### config.mk
export PLATFORM = ihp-sg13g2
export DESIGN_NAME = uart_rx
export DESIGN_NICKNAME = d
export VERILOG_FILES = /design/src/rtl/uart_rx.sv
export SDC_FILE = /design/constraint.sdc
export NUM_CORES = 1
export LEC_CHECK = 0
export BUFFER_PORTS_ARGS = -buffer_cell sg13g2_buf_2
export CORE_MARGIN = 20
export CORE_UTILIZATION = 45
export CTS_CLUSTER_DIAMETER = 40
export DETAILED_ROUTE_END_ITERATION = 12
export REMOVE_ABC_BUFFERS = 1
export SETUP_SLACK_MARGIN = 0.5
export SLEW_MARGIN = 20
export SYNTH_ARGS = -nofsm -noshare
export SYNTH_HDL_FRONTEND = slang
export SYNTH_SLANG_ARGS = --single-unit
### constraint.sdc
create_clock -name clk -period 2.51 [get_ports clk]
set_input_delay 0.251 -clock clk [delete_from_list [all_inputs] [get_ports clk]]
set_output_delay 0.251 -clock clk [all_outputs]
set_load 0.01 [all_outputs]
### src/rtl/uart_rx.sv
// UART receiver: start + DATA_WIDTH data bits (LSB first) + even parity + stop, sampled on a 16x tick.
// Latency: rx_valid rises 1 clk after the baud tick at mid stop bit.
// Backpressure: single-entry holding register; a frame completing while it is full is dropped and flagged by overrun_err.
//
// Ports:
//   clk, rst          system clock, synchronous active-high reset
//   baud_x16_en       1-cycle oversample strobe, OVERSAMPLE per bit period
//   rx                asynchronous serial input, idle high
//   rx_ready          consumer handshake
//   rx_data/rx_valid  holding register contents and full flag
//   parity_err        qualifies rx_data: parity mismatch
//   frame_err         qualifies rx_data: stop bit sampled low
//   overrun_err       1-cycle pulse when a completed frame is dropped
//   rx_busy           receiver is inside a frame
module uart_rx #(
    parameter int DATA_WIDTH  = 8,
    parameter int OVERSAMPLE  = 16,
    parameter int SYNC_STAGES = 2
) (
    input  logic                  clk,
    input  logic                  rst,
    input  logic                  baud_x16_en,
    input  logic                  rx,
    input  logic                  rx_ready,
    output logic [DATA_WIDTH-1:0] rx_data,
    output logic                  rx_valid,
    output logic                  parity_err,
    output logic                  frame_err,
    output logic                  overrun_err,
    output logic                  rx_busy
);

    localparam int TW = $clog2(OVERSAMPLE);
    localparam int BW = $clog2(DATA_WIDTH) + 1;

    localparam logic [TW-1:0] TICK_MID = TW'(OVERSAMPLE / 2 - 1);
    localparam logic [TW-1:0] TICK_END = TW'(OVERSAMPLE - 1);
    localparam logic [BW-1:0] BIT_LAST = BW'(DATA_WIDTH - 1);

    typedef enum logic [2:0] {
        IDLE,
        START,
        DATA,
        PARITY,
        STOP
    } state_t;

    state_t                  state_q, state_d;
    logic [TW-1:0]           tick_cnt_q, tick_cnt_d;
    logic [BW-1:0]           bit_cnt_q, bit_cnt_d;
    logic [DATA_WIDTH-1:0]   shift_q, shift_d;
    logic                    par_bit_q, par_bit_d;
    logic                    armed_q, armed_d;
    logic [SYNC_STAGES-1:0]  sync_q;

    logic [DATA_WIDTH-1:0]   rx_data_q, rx_data_d;
    logic                    rx_valid_q, rx_valid_d;
    logic                    parity_err_q, parity_err_d;
    logic                    frame_err_q, frame_err_d;
    logic                    overrun_q, overrun_d;

    logic                    rx_s;
    logic                    commit;

    assign rx_s = sync_q[SYNC_STAGES-1];

    // Receive FSM; only moves on oversample ticks.
    always_comb begin
        state_d    = state_q;
        tick_cnt_d = tick_cnt_q;
        bit_cnt_d  = bit_cnt_q;
        shift_d    = shift_q;
        par_bit_d  = par_bit_q;
        armed_d    = armed_q;
        commit     = 1'b0;

        if (baud_x16_en) begin
            case (state_q)
                IDLE: begin
                    // A falling edge only counts once the line has been seen high,
                    // so a held break does not retrigger frames.
                    if (rx_s) begin
                        armed_d = 1'b1;
                    end else if (armed_q) begin
                        state_d    = START;
                        tick_cnt_d = '0;
                    end
                end
                START: begin
                    if (tick_cnt_q == TICK_MID) begin
                        if (rx_s) begin
                            // Glitch shorter than half a bit: false start.
                            state_d = IDLE;
                        end else begin
                            state_d    = DATA;
                            tick_cnt_d = '0;
                            bit_cnt_d  = '0;
                        end
                    end else begin
                        tick_cnt_d = tick_cnt_q + TW'(1);
                    end
                end
                DATA: begin
                    if (tick_cnt_q == TICK_END) begin
                        shift_d    = {rx_s, shift_q[DATA_WIDTH-1:1]};
                        bit_cnt_d  = bit_cnt_q + BW'(1);
                        tick_cnt_d = '0;
                        if (bit_cnt_q == BIT_LAST) begin
                            state_d = PARITY;
                        end
                    end else begin
                        tick_cnt_d = tick_cnt_q + TW'(1);
                    end
                end
                PARITY: begin
                    if (tick_cnt_q == TICK_END) begin
                        par_bit_d  = rx_s;
                        tick_cnt_d = '0;
                        state_d    = STOP;
                    end else begin
                        tick_cnt_d = tick_cnt_q + TW'(1);
                    end
                end
                STOP: begin
                    if (tick_cnt_q == TICK_END) begin
                        // Commit at mid stop bit leaves half a bit of slack for
                        // a back-to-back start edge.
                        commit     = 1'b1;
                        state_d    = IDLE;
                        armed_d    = rx_s;
                        tick_cnt_d = '0;
                    end else begin
                        tick_cnt_d = tick_cnt_q + TW'(1);
                    end
                end
                default: begin
                    state_d = IDLE;
                end
            endcase
        end
    end

    // Holding register and handshake; evaluated every clk.
    always_comb begin
        rx_data_d    = rx_data_q;
        rx_valid_d   = rx_valid_q;
        parity_err_d = parity_err_q;
        frame_err_d  = frame_err_q;
        overrun_d    = 1'b0;

        if (commit) begin
            if (!rx_valid_q || rx_ready) begin
                rx_data_d    = shift_q;
                parity_err_d = (^shift_q) ^ par_bit_q;
                frame_err_d  = ~rx_s;
                rx_valid_d   = 1'b1;
            end else begin
                overrun_d = 1'b1;
            end
        end else if (rx_valid_q && rx_ready) begin
            rx_valid_d = 1'b0;
        end
    end

    always_ff @(posedge clk) begin
        if (rst) begin
            state_q      <= IDLE;
            tick_cnt_q   <= '0;
            bit_cnt_q    <= '0;
            shift_q      <= '0;
            par_bit_q    <= 1'b0;
            armed_q      <= 1'b0;
            sync_q       <= '1;
            rx_data_q    <= '0;
            rx_valid_q   <= 1'b0;
            parity_err_q <= 1'b0;
            frame_err_q  <= 1'b0;
            overrun_q    <= 1'b0;
        end else begin
            state_q      <= state_d;
            tick_cnt_q   <= tick_cnt_d;
            bit_cnt_q    <= bit_cnt_d;
            shift_q      <= shift_d;
            par_bit_q    <= par_bit_d;
            armed_q      <= armed_d;
            sync_q       <= {sync_q[SYNC_STAGES-2:0], rx};
            rx_data_q    <= rx_data_d;
            rx_valid_q   <= rx_valid_d;
            parity_err_q <= parity_err_d;
            frame_err_q  <= frame_err_d;
            overrun_q    <= overrun_d;
        end
    end

    assign rx_data     = rx_data_q;
    assign rx_valid    = rx_valid_q;
    assign parity_err  = parity_err_q;
    assign frame_err   = frame_err_q;
    assign overrun_err = overrun_q;
    assign rx_busy     = (state_q != IDLE);

endmodule

### ihp-sg13g2_excerpts/config.mk
# From ihp-sg13g2/config.mk (excerpt)
# The design's config.mk overrides what is set with ?=.
export DONT_USE_CELLS += \
sg13g2_lgcp_1 \
sg13g2_sighold \
sg13g2_slgcp_1 \
sg13g2_dfrbp_2
export MIN_ROUTING_LAYER    ?= Metal2
export MAX_ROUTING_LAYER    ?= Metal5
### ihp-sg13g2_excerpts/tech.lef
# From ihp-sg13g2/lef/sg13g2_tech.lef (excerpt)
LAYER Metal2
  TYPE ROUTING ;
  DIRECTION VERTICAL ;
  PITCH 0.48 ;
  WIDTH 0.20 ;
END Metal2
LAYER Metal3
  TYPE ROUTING ;
  DIRECTION HORIZONTAL ;
  PITCH 0.42 ;
  WIDTH 0.20 ;
END Metal3
LAYER Metal4
  TYPE ROUTING ;
  DIRECTION VERTICAL ;
  PITCH 0.48 ;
  WIDTH 0.20 ;
END Metal4
LAYER Metal5
  TYPE ROUTING ;
  DIRECTION HORIZONTAL ;
  PITCH 0.42 ;
  WIDTH 0.20 ;
END Metal5
# From ihp-sg13g2/lef/sg13g2_stdcell.lef (excerpt)
SITE CoreSite
  CLASS CORE ;
  SIZE 0.48 BY 3.78 ;
END CoreSite
### ihp-sg13g2_excerpts/setRC.tcl
# From ihp-sg13g2/setRC.tcl (excerpt)
# Resistance in kohm and capacitance in pF, per um of wire. Final timing uses extracted values instead.
set_layer_rc -layer Metal2 -resistance 2.53519E-03 -capacitance 1.69121E-04
set_layer_rc -layer Metal3 -resistance 1.54329E-03 -capacitance 1.82832E-04
set_layer_rc -layer Metal4 -resistance 6.31424E-04 -capacitance 1.66454E-04
set_layer_rc -layer Metal5 -resistance 6.84051E-04 -capacitance 8.57431E-05
set_wire_rc -signal -resistance 2.07259E-03 -capacitance 1.73072E-04
set_wire_rc -clock -resistance 2.48603E-03 -capacitance 1.44812E-04
### ihp-sg13g2_excerpts/cells.lib
/* An excerpt, not the whole library; the values are those that the flow read. It holds, for a
   selection of cell families, the type with the most instances after synthesis (run 1). It also
   covers part of the worst setup path after synthesis (run 1). Delay tables are given for some arcs
   of that path, cut to the rows and columns near its slews and loads. Where several tables fit an
   arc's edges, the slowest sets its delay; tables that set no delay on this path are left out.
   Everything else is left out. */
/* ihp-sg13g2/lib/sg13g2_stdcell_typ_1p20V_25C.lib */
library (sg13g2_stdcell_typ_1p20V_25C) {
  delay_model : table_lookup;
  capacitive_load_unit (1,pf);
  leakage_power_unit : "1pW";
  time_unit : "1ns";
  voltage_unit : "1V";
  input_threshold_pct_fall : 50;
  input_threshold_pct_rise : 50;
  nom_temperature : 25;
  nom_voltage : 1.2;
  output_threshold_pct_fall : 50;
  output_threshold_pct_rise : 50;
  slew_lower_threshold_pct_fall : 20;
  slew_lower_threshold_pct_rise : 20;
  slew_upper_threshold_pct_fall : 80;
  slew_upper_threshold_pct_rise : 80;
  operating_conditions (sg13g2_stdcell_typ_1p20V_25C) {
    process : 1;
    temperature : 25;
    voltage : 1.2;
  }
  lu_table_template (TIMING_DELAY_7x7ds1) {
    variable_1 : input_net_transition;
    variable_2 : total_output_net_capacitance;
  }
  cell (sg13g2_a21oi_1) {
    area : 9.072;
    cell_leakage_power : 114.477;
    pin (Y) {
      direction : "output";
      function : "!((A1*A2)+B1)";
    }
    pin (A1) {
      direction : "input";
      capacitance : 0.00301392;
    }
    pin (A2) {
      direction : "input";
      capacitance : 0.00304949;
    }
    pin (B1) {
      direction : "input";
      capacitance : 0.00287829;
    }
  }
  cell (sg13g2_a221oi_1) {
    area : 14.5152;
    pin (Y) {
      direction : "output";
      function : "!((A1*A2)+(B1*B2)+C1)";
      timing () {
        related_pin : "A2";
        timing_sense : negative_unate;
        timing_type : combinational;
        when : "(A1 * B1 * !B2 * !C1)";
        cell_rise (TIMING_DELAY_7x7ds1) {
          index_1 ("0.0186, 0.0966, 0.174");
          index_2 ("0.001, 0.0234");
          values ( \
            "0.118621, 0.318279", \
            "0.148888, 0.349803", \
            "0.16945, 0.373222" \
          );
        }
      }
    }
    pin (A1) {
      direction : "input";
      capacitance : 0.00296655;
    }
    pin (A2) {
      direction : "input";
      capacitance : 0.00300247;
    }
    pin (B1) {
      direction : "input";
      capacitance : 0.00292453;
    }
    pin (B2) {
      direction : "input";
      capacitance : 0.00302059;
    }
    pin (C1) {
      direction : "input";
      capacitance : 0.0028559;
    }
  }
  cell (sg13g2_and2_1) {
    area : 9.072;
    pin (X) {
      direction : "output";
      function : "(A*B)";
      timing () {
        related_pin : "A";
        timing_sense : positive_unate;
        timing_type : combinational;
        cell_fall (TIMING_DELAY_7x7ds1) {
          index_1 ("0.0186, 0.0966");
          index_2 ("0.001, 0.0234");
          values ( \
            "0.0563805, 0.112298", \
            "0.0899375, 0.147249" \
          );
        }
      }
    }
    pin (A) {
      direction : "input";
      capacitance : 0.00254256;
    }
    pin (B) {
      direction : "input";
      capacitance : 0.00253612;
    }
  }
  cell (sg13g2_dfrbpq_1) {
    area : 48.9888;
    cell_leakage_power : 510.516;
    pin (Q) {
      direction : "output";
      function : "IQ";
      timing () {
        related_pin : "CLK";
        timing_sense : non_unate;
        timing_type : rising_edge;
        cell_fall (TIMING_DELAY_7x7ds1) {
          index_1 ("0.0186, 0.0966");
          index_2 ("0.001, 0.0234");
          values ( \
            "0.154285, 0.209118", \
            "0.191894, 0.246853" \
          );
        }
      }
    }
    pin (CLK) {
      direction : "input";
      capacitance : 0.00276968;
    }
    pin (D) {
      direction : "input";
      capacitance : 0.00141962;
    }
    pin (RESET_B) {
      direction : "input";
      capacitance : 0.00508666;
    }
    ff (IQ,IQN) {
      clear : "RESET_B'";
      clocked_on : "CLK";
      next_state : "D";
    }
  }
  cell (sg13g2_inv_2) {
    area : 7.2576;
    pin (Y) {
      direction : "output";
      function : "!(A)";
      timing () {
        related_pin : "A";
        timing_sense : negative_unate;
        timing_type : combinational;
        cell_fall (TIMING_DELAY_7x7ds1) {
          index_1 ("0.0186, 0.0966");
          index_2 ("0.001, 0.0468");
          values ( \
            "0.0173028, 0.0716669", \
            "0.0342181, 0.117249" \
          );
        }
      }
    }
    pin (A) {
      direction : "input";
      capacitance : 0.00567488;
    }
  }
  cell (sg13g2_nand2_1) {
    area : 7.2576;
    cell_leakage_power : 81.2456;
    pin (Y) {
      direction : "output";
      function : "!(A*B)";
    }
    pin (A) {
      direction : "input";
      capacitance : 0.00288593;
    }
    pin (B) {
      direction : "input";
      capacitance : 0.00297812;
    }
  }
  cell (sg13g2_nand3_1) {
    area : 9.072;
    pin (Y) {
      direction : "output";
      function : "!(A*B*C)";
      timing () {
        related_pin : "B";
        timing_sense : negative_unate;
        timing_type : combinational;
        cell_fall (TIMING_DELAY_7x7ds1) {
          index_1 ("0.0966, 0.174, 0.3294");
          index_2 ("0.001, 0.0234");
          values ( \
            "0.0793009, 0.223065", \
            "0.0964369, 0.254611", \
            "0.119542, 0.308527" \
          );
        }
      }
    }
    pin (A) {
      direction : "input";
      capacitance : 0.00287977;
    }
    pin (B) {
      direction : "input";
      capacitance : 0.00300949;
    }
    pin (C) {
      direction : "input";
      capacitance : 0.00297917;
    }
  }
  cell (sg13g2_nor2_2) {
    area : 10.8864;
    pin (Y) {
      direction : "output";
      function : "!(A+B)";
      timing () {
        related_pin : "B";
        timing_sense : negative_unate;
        timing_type : combinational;
        cell_rise (TIMING_DELAY_7x7ds1) {
          index_1 ("0.0186, 0.0966");
          index_2 ("0.001, 0.0234");
          values ( \
            "0.0310609, 0.0993172", \
            "0.0515849, 0.133242" \
          );
        }
      }
    }
    pin (A) {
      direction : "input";
      capacitance : 0.00580332;
    }
    pin (B) {
      direction : "input";
      capacitance : 0.00560432;
    }
  }
  cell (sg13g2_o21ai_1) {
    area : 9.072;
    cell_leakage_power : 126.64;
    pin (Y) {
      direction : "output";
      function : "!((A1+A2)*B1)";
    }
    pin (A1) {
      direction : "input";
      capacitance : 0.00337155;
    }
    pin (A2) {
      direction : "input";
      capacitance : 0.0033406;
    }
    pin (B1) {
      direction : "input";
      capacitance : 0.00320963;
    }
  }
  cell (sg13g2_or2_2) {
    area : 10.8864;
    pin (X) {
      direction : "output";
      function : "(A+B)";
      timing () {
        related_pin : "A";
        timing_sense : positive_unate;
        timing_type : combinational;
        cell_fall (TIMING_DELAY_7x7ds1) {
          index_1 ("0.0186, 0.0966, 0.174");
          index_2 ("0.001, 0.0468");
          values ( \
            "0.120569, 0.199018", \
            "0.151225, 0.230196", \
            "0.174911, 0.254961" \
          );
        }
      }
    }
    pin (A) {
      direction : "input";
      capacitance : 0.00245609;
    }
    pin (B) {
      direction : "input";
      capacitance : 0.00228363;
    }
  }
}
Word level (Yosys, flattened, before mapping) --
Cells that the tools add are included.
Operators by class: $add $sub $neg 2, equal/unequal tests 18, muxes and demuxes 28, bitwise logic cells 3, reduce and logical (&&, ||, !) cells 20
Operator list (count):
- 4-bit 2-to-1 mux | 7
- 3-bit 2-to-1 mux | 7
- 2-bit inequality test, second input constant | 9
- 3-bit case mux with 5 select lines | 1
- 4-bit case mux with 3 select lines | 1
- 5-bit AND reduction | 2
- 1-bit 2-to-1 mux | 9
- 4-bit by 1-bit adder with 4-bit output, second input constant | 2
- 4-bit by 3-bit equality test with 1-bit output, second input constant | 2
- 4-bit case mux with 2 select lines | 1
- 8-bit AND reduction | 1
- 8-bit parity | 1
- 3-bit by 2-bit equality test with 1-bit output, second input constant | 2
- 3-bit AND reduction | 2
- 2-bit nonzero test | 3
- 3-bit nonzero test | 2
- 4-bit equality test, second input constant | 1
- 2-bit AND reduction | 2
- 4-bit AND reduction | 1
- 3-bit by 1-bit equality test with 1-bit output, second input constant | 1
- 3-bit equality test, second input constant | 1
- 3-bit zero test | 1
- 3-bit inequality test, second input constant | 1
- 3-bit OR reduction | 1
- 9 further kinds | 10
Storage, ports and cells: register bits 35, bits of input ports 5, output and inout bits 13, word-level logic and storage cells 83

Longest topological paths before layout --
Gate-level depths: netlist (run 1).
depth after elaboration 6, mapped depth 8, depth with buffers taken out 7

Least setup slack after synthesis (run 1) --
No wires, ideal clock.
kind reg-to-reg, from reg state_q[0], to reg state_q[1], setup time 0.119 ns, arrival time 1.044 ns, required time 2.391 ns, path slack 1.347 ns, cell stages (with the launch flop) 8, path buffers 0, period minus slack after synthesis 1.163 ns, cells stage by stage dfrbpq_1 > or2_2 > nor2_2 > inv_2 > and2_1 > a221oi_1 > nand3_1 > a21o_1
On the way: word-level cells in the longest chain between the ends 3, elaborated cells on any way between the ends 14, classes of those cells eq/ne (11); mux (1); reduce/logical (2)
RTL lines:
- start, declared | RTL line 48 | state_t state_q, state_d;
- start signal, assigned | RTL line 180 | state_q <= state_d;
- 3-bit equality test (tied with other cells) | RTL line 78 | case (state_q)
- 2-bit inequality test (no source line)
- 8-bit AND reduction (no source line)
Parallel ways exist; a longest one is shown, timed or not. A chain may end at the register's enable or synchronous reset.

Worst setup path in the final report (run 1) --
from reg state_q[1], to reg tick_cnt_q[3]
On the way: word-level cells in the longest chain between the ends 4, elaborated cells on any way between the ends 12, classes of those cells eq/ne (7); mux (1); reduce/logical (4)
RTL lines:
- 3-bit equality test / 3-bit by 2-bit equality test with 1-bit output (equally long branches) | RTL line 78
- 3-bit OR reduction (no source line)
- 3-bit nonzero test (no source line)
- 5-bit AND reduction (no source line)
- end signal, assigned | RTL line 181 | tick_cnt_q <= tick_cnt_d;
- end, declared | RTL line 49 | logic [TW-1:0] tick_cnt_q, tick_cnt_d;
Parallel ways exist; a longest one is shown, timed or not.

Cells and area after synthesis (run 1), for the excerpt's cell types --
Cells by type:
- nand2_1 | count 37, total area 268.5 um2
- dfrbpq_1 | count 35, total area 1714.6 um2
- a21oi_1 | count 30, total area 272.2 um2
- o21ai_1 | count 9, total area 81.6 um2
- and2_1 | count 6, total area 54.4 um2
- nand3_1 | count 6, total area 54.4 um2
- inv_2 | count 2, total area 14.5 um2
- a221oi_1 | count 1, total area 14.5 um2
- nor2_2 | count 1, total area 10.9 um2
- or2_2 | count 1, total area 10.9 um2
- types not in the excerpt (21) | count 81, total area 845.5 um2
- all cells | count 209, total area 3342.1 um2

Cell delays on the worst setup path before layout (run 1) --
No wires, ideal clock.
Launch: kind reg-to-reg, launch clock arrival 0.0000 ns
Arc by arc:
- dfrbpq_1 | pins CLK to Q, transitions rise to fall, input transition 0.0000 ns, output load 0.0194 pF, arc delay 0.1904 ns, arrival at the output 0.1904 ns
- or2_2 | pins A to X, transitions fall to fall, input transition 0.0674 ns, output load 0.0169 pF, arc delay 0.1670 ns, arrival at the output 0.3575 ns
- nor2_2 | pins B to Y, transitions fall to rise, input transition 0.0540 ns, output load 0.0113 pF, arc delay 0.0745 ns, arrival at the output 0.4320 ns
- inv_2 | pins A to Y, transitions rise to fall, input transition 0.0694 ns, output load 0.0158 pF, arc delay 0.0520 ns, arrival at the output 0.4840 ns
- and2_1 | pins A to X, transitions fall to fall, input transition 0.0385 ns, output load 0.0062 pF, arc delay 0.0781 ns, arrival at the output 0.5620 ns
- a221oi_1 | pins A2 to Y, transitions fall to rise, input transition 0.0346 ns, output load 0.0145 pF, arc delay 0.2453 ns, arrival at the output 0.8073 ns
- nand3_1 | pins B to Y, transitions rise to fall, input transition 0.2480 ns, output load 0.0027 pF, arc delay 0.1208 ns, arrival at the output 0.9281 ns
- a21o_1 | pins A1 to X, transitions fall to fall, input transition 0.0771 ns, output load 0.0014 pF, arc delay 0.1157 ns, arrival at the output 1.0438 ns
End of the path: arrival time 1.0438 ns, required time 2.3912 ns, path slack 1.3474 ns

==> flow_summary.yaml, run 1 <==
outcome:
  status: "completed"
global_route:
  grt_usage_pct: 5.13
  grt_first_pass_wirelength_um: 9100
  grt_max_degree: 9
  gr-total-overflow: 0
  first_global_vias: 1587
  antenna_found_initial: 0
run:
  max-cap-violations: 0
worst_setup_path:
  cp.required_ns: 2.61
  endpoint_kind: "flip-flop"
  worst-setup-path-type: "flip-flop to flip-flop"
  worstPathMaxFanout: 8
  cp_data_arrival_time_ns: 1.47
  startpoint_type: "flip-flop"
cts:
  cts_tree: "done"
  clk_latency_ns: 0.23
  cts_setup_buffers: 0
  cts_repair_resize_count: 0
  clk_path_buf_depth: 2
  path_clk_slew_ns: 0.04
  cts_hold_buffers: 0
  cts_sinks: 35
  cts_root_buffer: "buf_4"
  cts.htree.levels: 3
  numCtsBuffers: 9
logic_synthesis:
  ys_seq_area_share_pct: 51.3
  ys_warn_count: 1
  syn-cell-area_um2: 3340
  synth-seq-cells: 35
  syn-instance-count: 209
  synth_xor_area_share_pct: 3.04
  muxShareOfSynthArea_pct: 1.09
  synth_commonest_cells: "37 x nand2_1, 35 x dfrbpq_1, 30 x a21oi_1"
  ys_top_cells_by_area: "dfrbpq_1 51%, a21oi_1 8.1%, nand2_1 8.0%"
  synthMostInstantiatedCell: "nand2_1"
  yosysTopAreaCell: "dfrbpq_1"
  synth_area_per_cell_um2: 16.0
  synth_top_area_share_pct: 51.3
  synth_flop_cell: "dfrbpq_1"
  synthSimpleGateAreaFrac_pct: 27.8
  synth_comb_area_leader: "simple AND/OR/NAND/NOR gates"
  synth.distinct_cells: 31
  synth_compound_area_share_pct: 12.5
sta:
  finalCriticalPeriod_ns: 1.37
  tightest_slew_ns: 0.304
  drv_fanout: 0
  timing.fmax_mhz: 729
  relSlewSlack_pct: 87.9
  finClkSkew_ns: 0.00560
  finalMaxSlewViolations: 0
  timing.final.crit_share_pct: 54.7
  fin_tns_setup_ns: 0
  hold_viol: 0
  setup_violations: 0
  rsz0062_at_grt: "no"
route:
  metal3_length_um: 2470
  routed-via-count: 1484
  wl_metal4_um: 48
  drc_errors: 0
  drtAntennaViolNets: 0
  drt-metal2-wl_um: 2820
  avgRoutedWirePerCell_um: 19.5
  drt_first_pass_iters: 4
  via_per_inst: 5.44
  drt_iter0_drc: 61
  wirelength_um: 5340
finish:
  nets: 275
  area_delta_synth_final_pct: 16.0
  fillers: 428
  utilization_pct: 54.3
  diodes: 0
  final_area_um2: 3880
  drive_above_1_share_pct: 11.4
place:
  port_buffers: 17
  routabilityCongestion: 0.467
  dp_hpwl_um: 4030
  dpl_cell_area_um2: 3720
power:
  peakVddDrop_v: 0.00142
  p_per_area_nw_per_um2: 271
  leakage_nw: 214
die:
  die-area_um2: 15900
  die_w_um: 126
  start_util_pct: 46.8
  io_pins: 18
  die_h_um: 126
  core_um2: 7150
  placementRows: 22
  taps: 0
min_path:
  hold_class: "input pin to flip-flop"
worst paths after layout:
| check | from | endpoint | slack (ns) | depth (start not counted) |
|---|---|---|---|---|
| worst max register to register | state_q[1]$_SDFFE_PP0P_ | tick_cnt_q[3]$_SDFFE_PP0P_ | 1.14 | 7 |
| worst min register to register | sync_q[0]$_SDFF_PP1_ | sync_q[1]$_SDFF_PP1_ | 0.29 | 1 |
| worst max-delay path | state_q[1]$_SDFFE_PP0P_ | tick_cnt_q[3]$_SDFFE_PP0P_ | 1.14 | 7 |
| worst min-delay path | rx | sync_q[0]$_SDFF_PP1_ | 0.19 | 2 |
state kept, by name, summed over array words and instances (netlist names):
register     cells
rx_data          8
shift_q          8
bit_cnt_q        4
tick_cnt_q       4
state_q          3
sync_q           2
armed_q          1
frame_err        1
overrun_err      1
par_bit_q        1
parity_err       1
rx_valid         1
worst max-delay path, cell delays in order (launching register included):
cell and delay [ns]:
dfrbpq_1 0.27, or2_2 0.16, nor2_2 0.06, inv_2 0.05, o21ai_1 0.15, nand3b_1 0.26, or4_1 0.23, a21oi_1 0.07
power breakdown:
| part | total, mW | internal [mW] | switching [mW] |
|---|---|---|---|
| logic | 0.0257 | 0.00723 | 0.0184 |
| registers | 0.756 | 0.754 | 0.00236 |
| clock network | 0.269 | 0.137 | 0.132 |
per-layer routing:
metal	vias up	share of wire (%)	track usage, %
Metal1	836	-	-
Metal2	636	53	12.4
Metal3	12	46	8.55
Metal4	0	0.90	0
Metal5	-	0	0
stage by stage:
step	hold WS, ns	instances	power, mW	worst slack [ns]
after floorplan	0.266	234	0.778	1.30
after global placement	0.271	259	0.790	1.14
after detailed placement	0.273	259	0.790	1.17
after CTS	0.180	273	1.06	1.16
after global routing	0.167	273	1.09	0.991
final	0.190	273	1.05	1.14
kinds of logic after synthesis:
| family | count (synthesis) |
|---|---|
| mux | 2 |
| buf+inv | 18 |
| xor+xnor | 7 |
| simple gates | 102 |
| flops | 35 |
| compound gates | 44 |
| other cells | 1 |
cells in the final DEF (no fill, tap or decap):
master     n
or2_1      4
nand2b_1   4
nor4_1     2
a21o_1     4
nand2_1   37
o21ai_1    9
nand3_1    6
inv_1     12
or3_1      3
nand4_1    5
xnor2_1    7
buf_4      9
nor3_1     7
buf_2     17
tiehi     35
nor2_2     1
nor2_1     9
and3_1     2
or2_2      1
nor2b_2    1
inv_2      2
a21oi_1   30
buf_1      8
nor2b_1    4
and4_1     2
and2_1     6
mux2_1     2
nand3b_1   3
or4_1      5
a221oi_1   1
dfrbpq_1  35
layout make-up:
class                   count  area (um2)  share of cell area [%]
flip-flops and latches     35        1710                    44.2
multi-input cells         155        1490                    38.3
tie cells                  35         254                    6.55
repair buffers             25         212                    5.47
clock buffers               9         131                    3.37
inverters                   9        52.6                    1.36
clock inverters             5        27.2                   0.702
(Power assumes the default switching activity.)
==> run 2: changes to the inputs <==
==> constraint.sdc (replaced) <==
create_clock -name clk -period 1.4 [get_ports clk]
set_input_delay 0.14 -clock clk [delete_from_list [all_inputs] [get_ports clk]]
set_output_delay 0.14 -clock clk [all_outputs]
set_load 0.01 [all_outputs]
==> flow_summary.yaml, run 2 (synthesized netlist as in run 1, its figures left out) <==
outcome:
  status: "completed"
min_path:
  min-delay-start: "rx"
  min_path_cells: 2
  whs_endpoint: "sync_q[0]$_SDFF_PP1_"
  hold_class: "input pin to flip-flop"
worst_setup_path:
  endpoint_kind: "flip-flop"
  worst_r2r_path_depth: 9
  cp_num_buf_inv: 3
  worstPathMaxFanout: 4
  critPathMaxStageDelay_ns: 0.19
  cpMaxStageDelayCell: "dfrbpq_2"
  path_cells: "or2_2 -> nor2_2 -> inv_2 -> o21ai_1 -> buf_2 -> buf_1 -> or3_1 -> mux2_1 -> and2_1"
  cp_data_arrival_time_ns: 1.37
  startpoint_type: "flip-flop"
  rr_endpoint: "par_bit_q$_SDFFE_PP0P_"
  rr_startpoint: "state_q[0]$_SDFFE_PP0P_"
  critical_path.top_delay_family: "simple AND/OR/NAND/NOR gates"
  worst-setup-path-type: "flip-flop to flip-flop"
  cp.required_ns: 1.51
  regToRegSetupSlack_ns: 0.14
global_route:
  gr-total-overflow: 0
  first_global_vias: 1757
  grt_max_degree: 9
  antenna_found_initial: 0
  grt_usage_pct: 5.84
  grt_first_pass_wirelength_um: 10300
sta:
  timing.final.crit_share_pct: 89.8
  finalMaxSlewViolations: 0
  relSlewSlack_pct: 90.5
  tightest_slew_ns: 0.238
  drv_fanout: 0
  rsz0062_at_grt: "yes"
  finalCriticalPeriod_ns: 1.26
  finClkSkew_ns: 0.00498
  timing.fmax_mhz: 796
  timing.final.ws_setup_ns: 0.143
  hold_viol: 0
  setup_violations: 0
  fin_tns_setup_ns: 0
place:
  routabilityCongestion: 0.466
  place_ws_ns: 0.0569
  port_buffers: 17
  dp.cells: 265
  dp_hpwl_um: 4040
route:
  via_per_inst: 5.43
  routed-via-count: 1797
  drt_first_pass_iters: 4
  drtAntennaViolNets: 0
  wirelength_um: 6600
  drc_errors: 0
  drt_iter0_drc: 143
  avgRoutedWirePerCell_um: 19.9
cts:
  clk_latency_ns: 0.22
  cts_root_buffer: "buf_4"
  cts_sinks: 35
  cts.htree.levels: 3
  cts_hold_buffers: 0
  numCtsBuffers: 9
  cts_tree: "done"
  clk_path_buf_depth: 2
  path_clk_slew_ns: 0.04
die:
  die_w_um: 126
  taps: 0
  start_util_pct: 46.8
  die_h_um: 126
  placementRows: 22
  die-area_um2: 15900
  io_pins: 18
  core_um2: 7150
run:
  max-cap-violations: 0
finish:
  nets: 333
  drive_above_1_share_pct: 29.6
  most-common-layout-cells: "46 x buf_1, 35 x tiehi, 32 x buf_2"
  area_delta_synth_final_pct: 37.5
  diodes: 0
  final_common_cell: "buf_1"
  fin_cells: 331
  utilization_pct: 64.3
power:
  leakage_nw: 182
  switchingPower_mw: 0.282
  p_sw_share_pct: 14.8
  p_int_mw: 1.62
  power_mw: 1.91
  power_frac_clock_pct: 25.3
  p_comb_share_pct: 3.5
  p_per_area_nw_per_um2: 415
  power_frac_seq_pct: 71.2
  peakVddDrop_v: 0.00358
run 2: changes by cell type in the layout (fill, tap and decap cells not counted), moves of 9 or more:
cell     delta
nand2_1    -19
a21oi_2     +9
a21oi_1     -9
buf_2      +15
buf_1      +38
nand2_2    +19
run 2: how the worst max path moves through the flow:
| stage | from | to | cells past startpoint |
|---|---|---|---|
| 6_report | state_q[0]$_SDFFE_PP0P_ | par_bit_q$_SDFFE_PP0P_ | 9 |
| 5_1_grt | state_q[0]$_SDFFE_PP0P_ | tick_cnt_q[1]$_SDFFE_PP0P_ | 11 |
| 4_1_cts | state_q[1]$_SDFFE_PP0P_ | state_q[2]$_SDFFE_PP0P_ | 9 |
| 3_5_place_dp | state_q[1]$_SDFFE_PP0P_ | state_q[0]$_SDFFE_PP0P_ | 7 |
| 3_3_place_gp | state_q[0]$_SDFFE_PP0P_ | state_q[0]$_SDFFE_PP0P_ | 7 |
| 2_1_floorplan | tick_cnt_q[3]$_SDFFE_PP0P_ | parity_err$_SDFFE_PP0P_ | 4 |
run 2: timing repair:
action | 4_1_cts | 5_1_grt
setup endpoints to repair | 34 | 34
resized for setup | 37 | 33
setup buffers | 37 | 15
pin swaps | 27 | 19
run 2: cell type report:
| cell class | count | area (um2) |
|---|---|---|
| Clock buffer | 9 | 131 |
| Clock inverter | 5 | 27.2 |
| Fill cell | 376 | 2550 |
| Inverter | 9 | 52.6 |
| Multi-Input combinational cell | 155 | 1660 |
| Sequential cell | 35 | 1730 |
| Tie cell | 35 | 254 |
| Timing Repair Buffer | 83 | 742 |
run 2: layer usage:
metal   part of all wire (%)  up-vias  routed length, um  GRT usage (%)
Metal5                     0        -                  0              0
Metal4                   4.9        0                323              0
Metal3                    41       58               2700           8.37
Metal2                    54      785               3570           16.0
Metal1                     -      954                  -              -
run 2: worst register-to-register path, stage by stage, from the launching register on:
cell      delay (ns)
dfrbpq_2        0.19
or2_2           0.14
nor2_2          0.09
inv_2           0.04
o21ai_1         0.14
buf_2           0.14
buf_1           0.08
or3_1           0.09
mux2_1          0.16
and2_1          0.07
run 2: per-stage QoR:
step	instance area [um2]	hold WS (ns)
6_report	4590	0.0811
5_1_grt	4590	0.0617
4_1_cts	4360	0.0699
3_5_place_dp	3760	0.272
3_3_place_gp	3760	0.272
2_1_floorplan	3510	0.193
run 2: power by group through the flow:
stage / registers [mW] / logic, mW / clock network, mW
final: 1.36 / 0.0673 / 0.482
after global routing: 1.36 / 0.0750 / 0.531
after CTS: 1.36 / 0.0555 / 0.500
after detailed placement: 1.37 / 0.0450 / 0
after global placement: 1.37 / 0.0447 / 0
after floorplan: 1.37 / 0.0247 / 0
==> run 3: changes to the inputs <==
--- a/config.mk
+++ b/config.mk
@@ -8,9 +8,10 @@
 export BUFFER_PORTS_ARGS = -buffer_cell sg13g2_buf_2
 export CORE_MARGIN = 20
 export CORE_UTILIZATION = 45
+export CTS_BUF_LIST = sg13g2_buf_4 sg13g2_buf_8
 export CTS_CLUSTER_DIAMETER = 40
 export DETAILED_ROUTE_END_ITERATION = 12
-export REMOVE_ABC_BUFFERS = 1
+export GPL_TIMING_DRIVEN = 0
 export SETUP_SLACK_MARGIN = 0.5
 export SLEW_MARGIN = 20
 export SYNTH_ARGS = -nofsm -noshare
==> flow_summary.yaml, run 3 (synthesized netlist as in run 1, its figures left out) <==
place:
  dpl_cell_area_um2: 3810
  routabilityCongestion: 0.479
  port_buffers: 16
  dp_hpwl_um: 4370
finish:
  multi_input_area_um2: 1720
  nets: 339
  seqCellArea_um2: 1730
  drive_above_1_share_pct: 35.1
  utilization_pct: 67.6
  fillers: 386
  diodes: 0
  final_common_cell: "buf_1"
  final_area_um2: 4830
  most-common-layout-cells: "43 x buf_1, 35 x tiehi, 34 x buf_2"
  area_delta_synth_final_pct: 44.5
sta:
  hold_slack_ns: 0.0803
  fin_tns_setup_ns: 0
  timing.fmax_mhz: 838
  relSlewSlack_pct: 89.9
  rsz0062_at_grt: "yes"
  drv_fanout: 0
  finClkSkew_ns: 0.00732
  finalCriticalPeriod_ns: 1.19
  tightest_slew_ns: 0.252
  finalMaxSlewViolations: 0
  timing.final.crit_share_pct: 85.3
  hold_viol: 0
  setup_violations: 0
min_path:
  hold_class: "input pin to flip-flop"
worst_setup_path:
  rr_startpoint: "state_q[1]$_SDFFE_PP0P_"
  rr_endpoint: "tick_cnt_q[1]$_SDFFE_PP0P_"
  worst_r2r_path_depth: 9
  crit_start: "state_q[1]$_SDFFE_PP0P_"
  regToRegSetupSlack_ns: 0.21
  worstPathMaxFanout: 5
  cp.required_ns: 1.51
  cp_data_arrival_time_ns: 1.30
  endpoint_kind: "flip-flop"
  startpoint_type: "flip-flop"
  endpoint: "tick_cnt_q[1]$_SDFFE_PP0P_"
  worst-setup-path-type: "flip-flop to flip-flop"
die:
  start_util_pct: 46.8
  core_um2: 7150
  io_pins: 18
  placementRows: 22
  die_h_um: 126
  taps: 0
  die-area_um2: 15900
  die_w_um: 126
cts:
  numCtsBuffers: 9
  path_clk_slew_ns: 0.05
  cts_root_buffer: "buf_4"
  clk_path_buf_depth: 2
  cts.htree.levels: 3
  cts_sinks: 35
  clk_latency_ns: 0.23
  cts_tree: "done"
global_route:
  antenna_found_initial: 0
  first_global_vias: 1836
  grt_first_pass_wirelength_um: 11200
  grt_max_degree: 9
  gr-total-overflow: 0
  grt_usage_pct: 6.28
power:
  power_mw: 1.93
  peakVddDrop_v: 0.00332
  leakage_nw: 167
  p_per_area_nw_per_um2: 400
route:
  wirelength_um: 6960
  drtAntennaViolNets: 0
  drc_errors: 0
  drt_first_pass_iters: 4
  via_per_inst: 5.22
  avgRoutedWirePerCell_um: 20.5
  routed-via-count: 1770
  drt_iter0_drc: 116
outcome:
  status: "completed"
run:
  max-cap-violations: 0
[run 3: cell count changes in the layout (fill, tap and decap cells not counted), sizes merged]
| cell | change |
|---|---|
| inv | +2 |
| buf | +6 |
[run 3: worst max-delay path, cell delays in order (launching register included)]
cell and delay, ns:
dfrbpq_2 0.19, or2_2 0.15, nor2_2 0.09, inv_2 0.05
o21ai_1 0.12, buf_1 0.11, nand3b_1 0.11, buf_2 0.10
o21ai_1 0.07, a21oi_1 0.07
[run 3: what timing repair did]
action	in CTS	in global routing
hold buffers	0	0
endpoints found under the setup margin	34	34
pin swaps	39	27
cloned	0	0
gates resized for setup	56	28
setup buffers	46	11
[run 3: where the power goes]
part,switching (mW),internal (mW)
clock network,0.258,0.251
registers,0.00403,1.35
logic,0.0433,0.0214
[run 3: per-stage QoR]
stage          setup WS (ns)  std cells
6_report               0.206        339
5_1_grt               0.0956        339
4_1_cts                0.226        328
3_5_place_dp          0.0630        266
3_3_place_gp          0.0949        259
2_1_floorplan          0.261        243
[run 3: worst min path at each step]
stage / start / to / slack, ns / cells after the start
2_1_floorplan: rx / sync_q[0]$_SDFF_PP1_ / 0.25 / 1
3_3_place_gp: sync_q[0]$_SDFF_PP1_ / sync_q[1]$_SDFF_PP1_ / 0.27 / 1
3_5_place_dp: sync_q[0]$_SDFF_PP1_ / sync_q[1]$_SDFF_PP1_ / 0.27 / 1
4_1_cts: rx / sync_q[0]$_SDFF_PP1_ / 0.07 / 2
5_1_grt: rx / sync_q[0]$_SDFF_PP1_ / 0.07 / 2
6_report: rx / sync_q[0]$_SDFF_PP1_ / 0.08 / 2
[run 3: final cells by class]
cell class	instances	share of cell area [%]
Sequential cell	35	35.8
Multi-Input combinational cell	155	35.7
Timing Repair Buffer	80	16.0
Tie cell	35	5.26
Clock buffer	9	2.71
Buffer	9	2.59
Inverter	9	1.16
Clock inverter	7	0.789
[run 3: metal layers]
metal	global-route usage, %	part of all wire (%)	wire length (um)
Metal5	0	0	0
Metal4	0.0300	4.2	291
Metal3	9.00	40	2780
Metal2	17.2	56	3890
